`src/rtl/tt_sweep_ctrl.sv`:
```
// tt_sweep_ctrl: drives all 8 vectors of a 3-input unit, samples y after HOLD_CYCLES and scores it against a captured truth table.
module tt_sweep_ctrl #(
  parameter int HOLD_CYCLES = 4
) (
  input  logic       clk,
  input  logic       rst,
  input  logic       start,
  input  logic       abort,
  input  logic [7:0] expected,
  input  logic       y,
  output logic       a,
  output logic       b,
  output logic       c,
  output logic       busy,
  output logic       done,
  output logic       pass,
  output logic [3:0] err_count,
  output logic [7:0] fail_map
);
  typedef enum logic [1:0] {IDLE, DRIVE, DONE} state_t;
  localparam logic [3:0] HOLD_LAST = 4'(HOLD_CYCLES - 1);
  state_t     state;
  logic [2:0] vec;
  logic [2:0] abc;
  logic [3:0] hold_cnt;
  logic [7:0] snapshot;
  logic       sample;
  logic       miss;
  assign sample = hold_cnt == HOLD_LAST;
  assign miss = y != snapshot[vec];
  assign {a, b, c} = abc;
  always_ff @(posedge clk) begin
    if (rst) begin
      state     <= IDLE;
      vec       <= '0;
      hold_cnt  <= '0;
      abc       <= '0;
      busy      <= 1'b0;
      done      <= 1'b0;
      pass      <= 1'b0;
      err_count <= '0;
      fail_map  <= '0;
      snapshot  <= '0;
    end else begin
      case (state)
        IDLE: if (start) begin
          state     <= DRIVE;
          busy      <= 1'b1;
          vec       <= '0;
          hold_cnt  <= '0;
          abc       <= '0;
          err_count <= '0;
          fail_map  <= '0;
          pass      <= 1'b0;
          snapshot  <= expected;
        end
        DRIVE: if (abort) begin
          state    <= IDLE;
          busy     <= 1'b0;
          abc      <= '0;
          vec      <= '0;
          hold_cnt <= '0;
        end else if (sample) begin
          if (miss) begin
            fail_map[vec] <= 1'b1;
            err_count     <= err_count + 4'd1;
          end
          hold_cnt <= '0;
          if (vec == 3'd7) begin
            // Final error count includes this last sample, so fold miss in directly
            state <= DONE;
            busy  <= 1'b0;
            done  <= 1'b1;
            abc   <= '0;
            vec   <= '0;
            pass  <= (err_count == 4'd0) && !miss;
          end else begin
            vec <= vec + 3'd1;
            abc <= vec + 3'd1;
          end
        end else begin
          hold_cnt <= hold_cnt + 4'd1;
        end
        DONE: begin
          state <= IDLE;
          done  <= 1'b0;
        end
        default: state <= IDLE;
      endcase
    end
  end
endmodule

```
`config.mk`:
```
export PLATFORM = asap7
export DESIGN_NAME = tt_sweep_ctrl
export DESIGN_NICKNAME = d
export VERILOG_FILES = /design/src/rtl/tt_sweep_ctrl.sv
export SDC_FILE = /design/constraint.sdc
export NUM_CORES = 1
export LEC_CHECK = 0
export ABC_AREA = 1
export BUFFER_PORTS_ARGS = -buffer_cell BUFx2_ASAP7_75t_R
export CAP_MARGIN = 20
export CORE_ASPECT_RATIO = 0.7
export CORE_UTILIZATION = 30
export CORNER = WC
export DETAILED_ROUTE_END_ITERATION = 8
export HOLD_SLACK_MARGIN = 5.0
export MAX_ROUTING_LAYER = M5
export PLACE_DENSITY = 0.56
export REMOVE_ABC_BUFFERS = 1
export SLEW_MARGIN = 15
export SYNTH_ARGS = -nofsm -noshare
export SYNTH_HDL_FRONTEND = slang
export SYNTH_SLANG_ARGS = --single-unit
```
`constraint.sdc`:
```
# times in ps, capacitances in fF
create_clock -name clk -period 370 [get_ports clk]
set_input_delay 37 -clock clk [delete_from_list [all_inputs] [get_ports clk]]
set_output_delay 37 -clock clk [all_outputs]
set_load 5 [all_outputs]
```
# Yosys cells after proc, flatten, opt, wreduce, memory -nomap -nowiden

Cells that the tools add are included.

$add $sub $neg: 3
Multipliers: 0
Div/mod/pow operators: 0
Order comparisons: 2
Eq/ne operators: 12
Shift operators: 0
Muxes and demuxes: 41
Bitwise operators: 1
Reductions and logical operators: 15

Operators with widths:

| operator                                                              | count |
|---|---|
| 8-bit two-way mux                                                     | 4 |
| 4-bit two-way mux                                                     | 6 |
| 4-bit one-hot mux with 2 select lines                                 | 2 |
| 8-bit one-hot mux with 2 select lines                                 | 1 |
| 1-bit two-way mux                                                     | 13 |
| 3-bit two-way mux                                                     | 4 |
| 2-bit != test (second input constant)                                 | 5 |
| 5-bit AND reduction                                                   | 2 |
| 4-bit by 1-bit adder with 4-bit output (second input constant)        | 2 |
| 2-bit two-way mux                                                     | 4 |
| 8-bit bitwise OR                                                      | 1 |
| 4-bit AND reduction                                                   | 2 |
| 3-bit != test (second input constant)                                 | 2 |
| 1-bit one-hot mux with 2 select lines                                 | 3 |
| 3-bit one-hot mux with 2 select lines                                 | 1 |
| 3-bit AND reduction                                                   | 2 |
| 4-bit by 2-bit == test with 1-bit output (second input constant)      | 1 |
| 4-bit zero test                                                       | 1 |
| 3-bit by 4-bit < comparator with 1-bit output (second input constant) | 1 |
| 2-bit one-hot mux with 2 select lines                                 | 1 |
| 2-bit AND reduction                                                   | 2 |
| 2-bit nonzero test                                                    | 2 |
| 3-bit by 1-bit adder with 3-bit output (second input constant)        | 1 |
| 1-bit binary-select mux with 3-bit select                             | 1 |
| other kinds (9)                                                       | 10 |

Register bits: 32
Latch bits: 0
RAM bits: 0
ROM bits: 0
Output and inout port bits: 18
Word-level logic and storage cells: 83
Memories kept: 0

# Logic depth before layout (Yosys ltp)

Gate-level depths: netlist (run 1).

Word-level depth: 9
Depth in mapped cells: 11
Mapped depth without buffers: 9

# Least setup slack after synthesis (run 1)

No wires, ideal clock.

Path kind: flip-flop to flip-flop
Start point: reg state[1]
End point: reg fail_map[7]
Arrival time: 382.7 ps
Data required time: 340.1 ps
Setup slack: -42.6 ps
Cell stages (with the launch flop): 10
Buffers on the path: 1
Cell sequence: DFFHQNx1 -> INVx2 -> NOR2x2 -> NAND2x1 -> NAND2x1 -> OAI21x1 -> AOI21x1 -> BUFx10 -> NAND2x2 -> AOI21x1

Word-level cells in the longest chain between the ends: 3
Elaborated cells between the ends (all ways): 9
Those cells by class: eq/ne (5); mux (1); reduce/logical (3)

RTL lines:

| what                                                                        | RTL line | source |
|---|---|---|
| start: declaration                                                          | 22       | `state_t state;` |
| start signal: assignment                                                    | 34       | `state <= IDLE;` |
| start signal: assignment                                                    | 47       | `state <= DRIVE;` |
| start signal: assignment                                                    | 58       | `state <= IDLE;` |
| 2-bit by 1-bit == test with 1-bit output or 2-bit zero test (tied branches) | 45       | `case (state)` |
| 2-bit != test (no line) or 2-bit nonzero test (tied branches)               | n/a      |  |
| 5-bit AND reduction (no line)                                               | n/a      |  |
| end signal: assignment                                                      | 42       | `fail_map <= '0;` |
| end signal: assignment                                                      | 53       | `fail_map <= '0;` |
| end signal: indexed assignment                                              | 65       | `fail_map[vec] <= 1'b1;` |
| end: declaration                                                            | 18       | `output logic [7:0] fail_map` |

Parallel ways exist; a longest one is shown, timed or not.
A chain may end at the register's enable or synchronous reset.

==> results of run 1 <==
## sequential cells by signal, summed over array words and instances (netlist names)
name and cells:
snapshot 8, fail_map 8, err_count 4, done 1, pass 1, abc 3, state 2, hold_cnt 4
busy 1
## report_power, final
part           total [µW]  switching (µW)  internal (µW)  leakage (µW)
logic                37.5            20.8           16.3         0.388
registers            86.3            2.29           83.9        0.0837
clock network        54.0            27.1           27.0        0.0120
total                 178            50.1            127         0.484
## layout by cell type (no fill, tap or decap), types with 11 or more instances in the layout
| cell type | instances |
|---|---|
| INVx1 | 34 |
| BUFx2 | 66 |
| NAND2x1 | 22 |
| OAI21x1 | 20 |
| OA21x2 | 17 |
| DFFHQNx1 | 32 |
| AND3x1 | 14 |
| AOI21x1 | 23 |
| NOR2x1 | 11 |
## repair_timing
| item | in CTS | in global routing |
|---|---|---|
| pin swaps | 6 | 1 |
| hold buffers | 8 | 0 |
| cloned | 1 | 0 |
| setup buffers | 3 | 2 |
| setup endpoints to repair | 16 | 18 |
| gates resized for setup | 14 | 1 |
| hold endpoints to repair | 8 | 0 |
## through the flow
stage | instance area (µm²) | hold WS, ps | power [µW] | setup TNS, ps
2_1_floorplan | 27.5 | 28.3 | 113 | -2844
3_3_place_gp | 34.0 | 79.6 | 124 | -276
3_5_place_dp | 34.0 | 79.8 | 124 | -326
4_1_cts | 36.2 | 15.4 | 179 | -295
5_1_grt | 36.3 | 13.0 | 184 | -530
6_report | 36.3 | 17.6 | 178 | -293
## worst max-delay path by stage
stage                        start      endpoint  depth (start not counted)
after floorplan           state[1]  err_count[1]                          8
after global placement      abc[0]  err_count[2]                         10
after detailed placement    abc[0]  err_count[2]                         10
after CTS                   abc[0]  err_count[1]                         11
after global routing        abc[0]  err_count[1]                         11
final                       abc[0]  err_count[2]                         11
## cell type report
class	count	area, µm²
Timing Repair Buffer	75	6.04
Tap cell	60	1.75
Fill cell	510	59.5
Sequential cell	32	9.33
Clock buffer	8	0.773
Multi-Input combinational cell	154	16.5
Inverter	40	1.90
## per-layer routing
layer	up-vias	track usage, %
M3	73	8.53
M4	16	2.19
M6	0	-
M2	1142	13.3
M5	0	1.39
M1	914	-
M7	-	-
## tightest hold or removal path, delay by kind of cell
family,cells,cell delay (ps)
buffers and inverters,2,49
AO/OA/AOI/OAI,1,34
## logic make-up (layout without fill, tap and decap cells)
family | count (synthesis) | after routing | synth area share [%]
buffers and inverters | 60 | 123 | 13.2
AO/OA/AOI/OAI | 80 | 80 | 30.2
AND/OR/NAND/NOR | 73 | 73 | 24.5
XOR/XNOR | 1 | 1 | 0.543
flip-flops | 32 | 32 | 31.6
==> impl_metrics.csv, run 1 <==
group,metric,value,unit
outcome,status,"complete, but fails checks",
outcome,violations,"setup timing",
sta,fmax,2530,MHz
worst_setup_path,startpoint_type,"flop",
clocking,clk_pin_slew,31,ps
job,maxCapViolCount,0,
worst_setup_path,worst-path-buf-inv,3,
sta,setup_ws,-24.7,ps
die,io_pins,31,
place,dp_slack,-29.0,ps
synth,ys_ff_latch,32,
place,gp_congestion,0.572,
pwr,p_leak,0.484,µW
worst_setup_path,critical_path.slowest_cell,"DFFHQNx1",
die,dieArea,143,µm²
sta,maxSlewHeadroom,49.2,%
place,dp_hpwl,445,µm
min_path,worstHoldPathType,"in -> reg",
worst_setup_path,r2r_cells,11,
synth,synth_top_area_share,31.6,%
synth,synthTopCellsByArea,"DFFHQNx1, AOI21x1, OAI21x1, NAND2x1, OA21x2",
global_routing,grt_max_degree,18,
place,numPortBuffers,30,
synth,async_reset_ff_share,0,%
worst_setup_path,critPathMostFrequentCell,"AOI21x1",
pwr,power_density,4890,mW/mm²
drt,wl_per_cell,1.54,µm
die,fp-row-count,30,
global_routing,grt_pass1_wl,945,µm
clocking,cts.sinks,32,
cells_and_area,num-nets-final,321,
cells_and_area,drive_above_1_share,43.7,%
synth,synth_common_cells,"INVx1, DFFHQNx1, AOI21x1",
place,placed_cells,347,
drt,vias_per_cell,5.81,
worst_setup_path,cp_slowest_stage_delay,89,ps
die,chipHeight,10.3,µm
clocking,clockBufferDepth,2,
worst_setup_path,r2r_slack,-25,ps
drt,dr_wl_m4,32,µm
die,coreArea,95.8,µm²
drt,ant_nets,0,
pwr,vdd_drop_max,0.00116,V
drt,drt_iter0_drc,47,
cells_and_area,utilization,37.9,%
sta,hold_violations,0,
sta,final.min_clock_period,395,ps
clocking,cts-root-buf,"BUFx4",
global_routing,grt.total_usage,6.72,%
sta,worst_pin_slew,163,ps
worst_setup_path,reg2reg_from,"abc[0]",
synth,ys.flop_type,"DFFHQNx1",
synth,yosysMostFrequentCell,"INVx1",
sta,period_share,107,%
die,start_util,30.8,%
worst_setup_path,cp-end-kind,"flop",
worst_setup_path,r2r_end,"err_count[2]",
worst_setup_path,cp_data_required_time,424,ps
drt,m2_length,288,µm
min_path,worstHoldEndpoint,"snapshot[2]",
synth,syn_inst,246,
drt,wl_m3,234,µm
synth,syn_avg_cell_area,0.120,µm²
clocking,cts_buffers,5,
clocking,htree_levels,2,
worst_setup_path,worstPathArrival,449,ps
clocking,clock_latency,79,ps
global_routing,globalRouteOverflowTotal,0,
min_path,holdPathStages,3,
worst_setup_path,crit_fanout,6,
worst_setup_path,crit_family,"compound AO/OA/AOI/OAI gates",
sta,fin_skew,4.24,ps
sta,setup_violations,16,
cells_and_area,fin_cells,369,
drt,wl,568,µm
synth,synth_warnings,1,
die,dieWidth,13.9,µm
synth,netlist_area,29.5,µm²
min_path,hold_path_startpoint,"expected[2]",
global_routing,first_global_vias,2041,
cells_and_area,area_delta_synth_final,23.0,%
worst_setup_path,path_class,"reg -> reg",
drt,vias,2145,
synth,synth_cell_types,27,
worst_setup_path,cp_cell_sequence,"BUFx6f, INVx6, NOR2x1, OAI21x1, AOI21x1, NOR2x1, AOI21x1, AOI21x1, BUFx10, NAND2x1, AOI21x1",
clocking,tritoncts,"built",
sta,rsz0062_at_grt,"yes",
drt,drc_errors,0,
drt,highest_layer,"M5",
synth,yosysSeqAreaShare,31.6,%
sta,report.final.slew_viol_count,0,
drt,first_pass_iters,3,
cells_and_area,n_antenna_cell,0,
synth,synth_top_cell_by_area,"DFFHQNx1",
Power figures use the tool's default switching activity.
==> run 2: changes to the inputs <==
CELL_PAD_IN_SITES_DETAIL_PLACEMENT = 1   (was unset)
CELL_PAD_IN_SITES_GLOBAL_PLACEMENT = 2   (was unset)
PLACE_DENSITY = 0.76   (was 0.56)
==> impl_metrics.csv, run 2 (synthesis results as in run 1) <==
group,metric,value,unit
outcome,status,"complete, but fails checks",
outcome,violations,"setup timing",
sta,setup_ws,-33.2,ps
sta,setup_violations,13,
sta,final.min_clock_period,403,ps
die,dieWidth,13.9,µm
global_routing,busiest_layer,"M2",
worst_setup_path,path_class,"reg -> reg",
worst_setup_path,startpoint_type,"flop",
worst_setup_path,worstPathArrival,459,ps
sta,hold_ws,16.5,ps
clocking,cts_buffers,5,
cells_and_area,mostFrequentLayoutCell,"BUFx2",
min_path,holdPathStages,3,
pwr,p_clk_share,36.2,%
clocking,clock_latency,80,ps
cells_and_area,num-nets-final,321,
pwr,p_switching,52.4,µW
worst_setup_path,critical_path.slowest_cell,"DFFHQNx1",
worst_setup_path,r2r_end,"err_count[2]",
min_path,hold_path_startpoint,"expected[4]",
drt,drt_iter0_drc,19,
cells_and_area,n_antenna_cell,0,
place,gp_congestion,0.536,
job,maxCapViolCount,0,
drt,vias_per_cell,5.81,
die,start_util,30.8,%
drt,drc_errors,0,
cells_and_area,area_delta_synth_final,23.8,%
worst_setup_path,crit_family,"compound AO/OA/AOI/OAI gates",
worst_setup_path,cp-end-kind,"flop",
drt,vias,2144,
worst_setup_path,crit_fanout,12,
sta,fin_skew,5.89,ps
pwr,swShare,27.1,%
place,dp_hpwl,465,µm
worst_setup_path,worst-path-buf-inv,3,
worst_setup_path,cp_slowest_stage_delay,86,ps
global_routing,grtUsagem2,13.8,%
global_routing,grt_pass1_wl,1010,µm
drt,first_pass_iters,2,
global_routing,grt_use_m4,2.32,%
pwr,p_int,140,µW
global_routing,first_global_vias,2150,
pwr,seq_power_share,44.6,%
pwr,pwr-share-comb,19.3,%
clocking,htree_levels,2,
die,io_pins,31,
sta,period_share,109,%
sta,maxSlewHeadroom,48.7,%
global_routing,grt.total_usage,7.22,%
clocking,cts-root-buf,"BUFx4",
drt,wl_per_cell,1.63,µm
global_routing,grt_use_m3,9.50,%
cells_and_area,drive_above_1_share,44.7,%
clocking,clk_pin_slew,32,ps
clocking,tritoncts,"built",
worst_setup_path,r2r_slack,-33,ps
drt,ant_nets,0,
min_path,worstHoldPathType,"in -> reg",
cells_and_area,fill_cells,606,
cells_and_area,layout_common_cells,"BUFx2, INVx1, DFFHQNx1, AOI21x1, OAI21x1",
sta,fmax,2480,MHz
sta,report.final.slew_viol_count,0,
pwr,vdd_drop_max,0.00123,V
pwr,p_leak,0.491,µW
sta,hold_violations,0,
die,coreArea,95.8,µm²
clocking,cts.sinks,32,
min_path,worstHoldEndpoint,"snapshot[4]",
die,chipHeight,10.3,µm
pwr,power_density,5280,mW/mm²
place,numPortBuffers,30,
clocking,clockBufferDepth,2,
worst_setup_path,critPathMostFrequentCell,"AOI21x1",
drt,wl,603,µm
sta,rsz0062_at_grt,"yes",
worst_setup_path,r2r_cells,10,
global_routing,globalRouteOverflowTotal,0,
sta,worst_pin_slew,164,ps
die,dieArea,143,µm²
worst_setup_path,cp_cell_sequence,"BUFx3, NOR2x1, INVx1, AOI21x1, OAI21x1, AO21x1, AOI21x1, BUFx10, NAND2x1, AOI21x1",
global_routing,grt_max_degree,18,
cells_and_area,fin_cells,369,
worst_setup_path,reg2reg_from,"abc[0]",
worst_setup_path,cp_data_required_time,426,ps
cells_and_area,top_regs,"fail_map x8, snapshot x8",
die,fp-row-count,30,
place,placed_cells,349,
[run 2: worst min-delay path, cell delays in order]
cell and delay (ps):
BUFx2 23, BUFx2 26, OA21x2 34
[run 2: final cells by class]
type,count,area (µm²),share of cell area [%]
Sequential cell,32,9.33,25.5
Inverter,40,1.90,5.18
Tap cell,60,1.75,4.78
Timing Repair Buffer,75,5.89,16.1
Multi-Input combinational cell,154,16.7,45.6
Clock buffer,8,1.04,2.83
[run 2: per-layer routing]
| metal | wire length, µm | share of wire, % |
|---|---|---|
| M2 | 301 | 50 |
| M3 | 249 | 41 |
| M4 | 35 | 5.8 |
| M5 | 16 | 2.7 |
| M6 | 0 | 0 |
| M7 | 0 | 0 |
[run 2: worst max path at each step]
stage / startpoint / to / slack (ps) / cells past startpoint
floorplan: state[1] / err_count[1] / -225 / 8
global placement: abc[0] / err_count[2] / -24 / 10
global route: abc[0] / fail_map[5] / -46 / 11
detailed placement: abc[0] / err_count[2] / -31 / 10
finish: abc[0] / err_count[2] / -33 / 10
CTS: abc[0] / err_count[2] / -29 / 10
[run 2: through the flow]
| stage | power, µW | setup slack, ps | TNS (ps) | instance area, µm² | util (%) |
|---|---|---|---|---|---|
| after floorplan | 113 | -225 | -2844 | 27.5 | - |
| after global placement | 124 | -24.2 | -285 | 34.1 | 35.6 |
| after detailed placement | 124 | -31.3 | -377 | 34.1 | 35.6 |
| after CTS | 194 | -29.4 | -328 | 36.2 | 37.8 |
| after global routing | 199 | -46.3 | -569 | 36.6 | 38.2 |
| final | 193 | -33.2 | -362 | 36.6 | 38.2 |
[run 2: repair_timing]
| item | CTS | global route |
|---|---|---|
| pin swaps | 3 | 4 |
| endpoints found under the hold margin | 8 | 0 |
| endpoints found under the setup margin | 16 | 19 |
| resized for setup | 9 | 6 |
| setup buffers | 3 | 1 |
| hold buffers | 8 | 0 |
[run 2: power groups by stage]
stage	clock network [µW]	logic (µW)	registers, µW
global route	73.6	39.2	86.2
finish	69.8	37.2	86.1
detailed placement	0	34.7	89.0
global placement	0	34.5	89.0
CTS	70.7	37.0	86.0
floorplan	0	23.6	88.9
==> run 3: changes to the inputs <==
ABC_AREA = unset   (was 1)
==> impl_metrics.csv, run 3 <==
group,metric,value,unit
sta,report.final.slew_viol_count,0,
die,coreArea,87.9,µm²
cells_and_area,drive_above_1_share,53.2,%
sta,setup_violations,13,
die,dieArea,132,µm²
pwr,vdd_drop_max,0.00294,V
sta,fmax,2390,MHz
synth,yosysMostFrequentCell,"DFFHQNx1",
die,io_pins,31,
global_routing,grt.total_usage,7.75,%
drt,m2_length,295,µm
synth,synthSimpleGateAreaFrac,26.4,%
synth,netlist_area,26.9,µm²
global_routing,first_global_vias,2154,
worst_setup_path,path_class,"reg -> reg",
die,chipHeight,9.92,µm
cells_and_area,fill_cells,582,
global_routing,grt_max_degree,15,
synth,synth_top_area_share,34.7,%
drt,wl_per_cell,1.71,µm
die,start_util,30.6,%
cells_and_area,utilization,39.5,%
place,dp_hpwl,492,µm
min_path,holdPathStages,3,
sta,worst_pin_slew,152,ps
worst_setup_path,r2r_cells,7,
clocking,clock_latency,79,ps
global_routing,globalRouteOverflowTotal,0,
sta,hold_violations,0,
clocking,cts_buffers,5,
synth,syn_inst,219,
worst_setup_path,critical_path.slowest_cell,"DFFHQNx1",
cells_and_area,area_delta_synth_final,29.2,%
drt,drt_iter0_drc,61,
cells_and_area,n_antenna_cell,0,
outcome,status,"complete, but fails checks",
clocking,tritoncts,"built",
place,gp_congestion,0.629,
die,dieWidth,13.3,µm
synth,ys.flop_type,"DFFHQNx1",
synth,yosysSeqAreaShare,34.7,%
pwr,power.total,172,µW
cells_and_area,num-nets-final,311,
drt,vias_per_cell,6.18,
worst_setup_path,cp_cell_sequence,"BUFx6f, NAND2x1, OA211x2, OR3x1, AND3x1, OR3x2, AO221x1",
synth,async_reset_ff_share,0,%
drt,wl_m3,258,µm
drt,wl,611,µm
synth,syn_avg_cell_area,0.123,µm²
drt,drc_errors,0,
sta,hold_ws,18.1,ps
place,numPortBuffers,30,
drt,ant_nets,0,
pwr,p_leak,0.477,µW
clocking,cts-root-buf,"BUFx4",
global_routing,grt_use_m3,10.2,%
worst_setup_path,crit_fanout,9,
sta,period_share,113,%
synth,synth_compound_area_share,25.2,%
sta,fin_skew,5.13,ps
synth,synth_top_cell_by_area,"DFFHQNx1",
clocking,clockBufferDepth,2,
die,fp-row-count,29,
synth,synth_common_cells,"DFFHQNx1, INVx1, OA211x2",
sta,rsz0062_at_grt,"yes",
worst_setup_path,worstPathArrival,493,ps
worst_setup_path,cp-end-kind,"flop",
global_routing,grtUsagem2,14.9,%
pwr,power_density,4940,mW/mm²
global_routing,busiest_layer,"M2",
outcome,violations,"setup timing",
synth,synth_cell_types,33,
clocking,cts.sinks,32,
cells_and_area,mostFrequentLayoutCell,"BUFx2",
drt,first_pass_iters,3,
global_routing,grt_use_m4,2.10,%
synth,synthTopCellsByArea,"DFFHQNx1, OA211x2, OA21x2, INVx1, BUFx2",
job,maxCapViolCount,0,
min_path,worstHoldPathType,"in -> reg",
synth,synth_warnings,1,
synth,synth_comb_area_leader,"simple AND/OR/NAND/NOR gates",
worst_setup_path,startpoint_type,"flop",
worst_setup_path,cp_data_required_time,445,ps
synth,synth_fa_ha_area_share,0,%
cells_and_area,top_regs,"fail_map x8, snapshot x8",
global_routing,grt_pass1_wl,990,µm
drt,dr_wl_m4,37,µm
clocking,clk_pin_slew,31,ps
clocking,htree_levels,2,
sta,setup_ws,-47.9,ps
synth,synth_xor_area_share,0.651,%
synth,ys_ff_latch,32,
cells_and_area,layout_common_cells,"BUFx2, DFFHQNx1, INVx1, OA211x2",
sta,maxSlewHeadroom,52.4,%
sta,final.min_clock_period,418,ps
worst_setup_path,cp_slowest_stage_delay,88,ps
drt,vias,2207,
## run 3: metrics by stage
| stage | area [µm²] | setup TNS [ps] | setup WS, ps | cells |
|---|---|---|---|---|
| finish | 34.7 | -477 | -47.9 | 357 |
| CTS | 34.3 | -499 | -47.5 | 354 |
| detailed placement | 33.1 | -476 | -48.9 | 341 |
| global route | 34.7 | -668 | -58.9 | 357 |
| global placement | 33.1 | -424 | -49.5 | 341 |
| floorplan | 24.9 | -1366 | -113 | 197 |
## run 3: worst paths after layout
| path | from | to | slack [ps] |
|---|---|---|---|
| worst min register to register | fail_map[7] | fail_map[7] | 79 |
| worst max-delay path | abc[0] | err_count[1] | -48 |
| worst max register to register | abc[0] | err_count[1] | -48 |
| worst min-delay path | start | state[0] | 18 |
## run 3: cell families (layout without fill, tap and decap cells)
group / count (synthesis) / in the layout
XOR/XNOR: 1 / 1
AND/OR/NAND/NOR: 75 / 75
AO/OA/AOI/OAI: 56 / 56
flip-flops: 32 / 32
buffers and inverters: 55 / 135
## run 3: what timing repair did
| item | 4_1_cts | 5_1_grt |
|---|---|---|
| hold endpoints to repair | 4 | 0 |
| setup buffers | 1 | 3 |
| hold buffers | 4 | 0 |
| setup endpoints to repair | 16 | 18 |
| gates resized for setup | 5 | 3 |
| pin swaps | 4 | 8 |
## run 3: final cells by class
class / count / area [µm²] / area share [%]
multi-input combinational: 132 / 14.2 / 41.0
sequential: 32 / 9.33 / 26.9
timing repair buffer: 94 / 7.20 / 20.7
tap: 58 / 1.69 / 4.87
inverter: 33 / 1.50 / 4.32
clock buffer: 8 / 0.773 / 2.23
## run 3: routing by layer
layer	up-vias	part of all wire, %
M1	913	-
M6	0	0
M2	1184	48
M5	0	3.1
M4	24	6.1
M3	86	42
M7	-	0
## run 3: worst max-delay path, delay by kind of cell, from the launching register on
kind	cells	cell delay [ps]
buf+inv	1	38
flops	1	88
compound gates	2	107
simple gates	4	180
## run 3: power breakdown
| group | switching [µW] | internal [µW] |
|---|---|---|
| Clock | 26.9 | 27.0 |
| Combinational | 15.7 | 16.5 |
| Sequential | 1.36 | 83.6 |
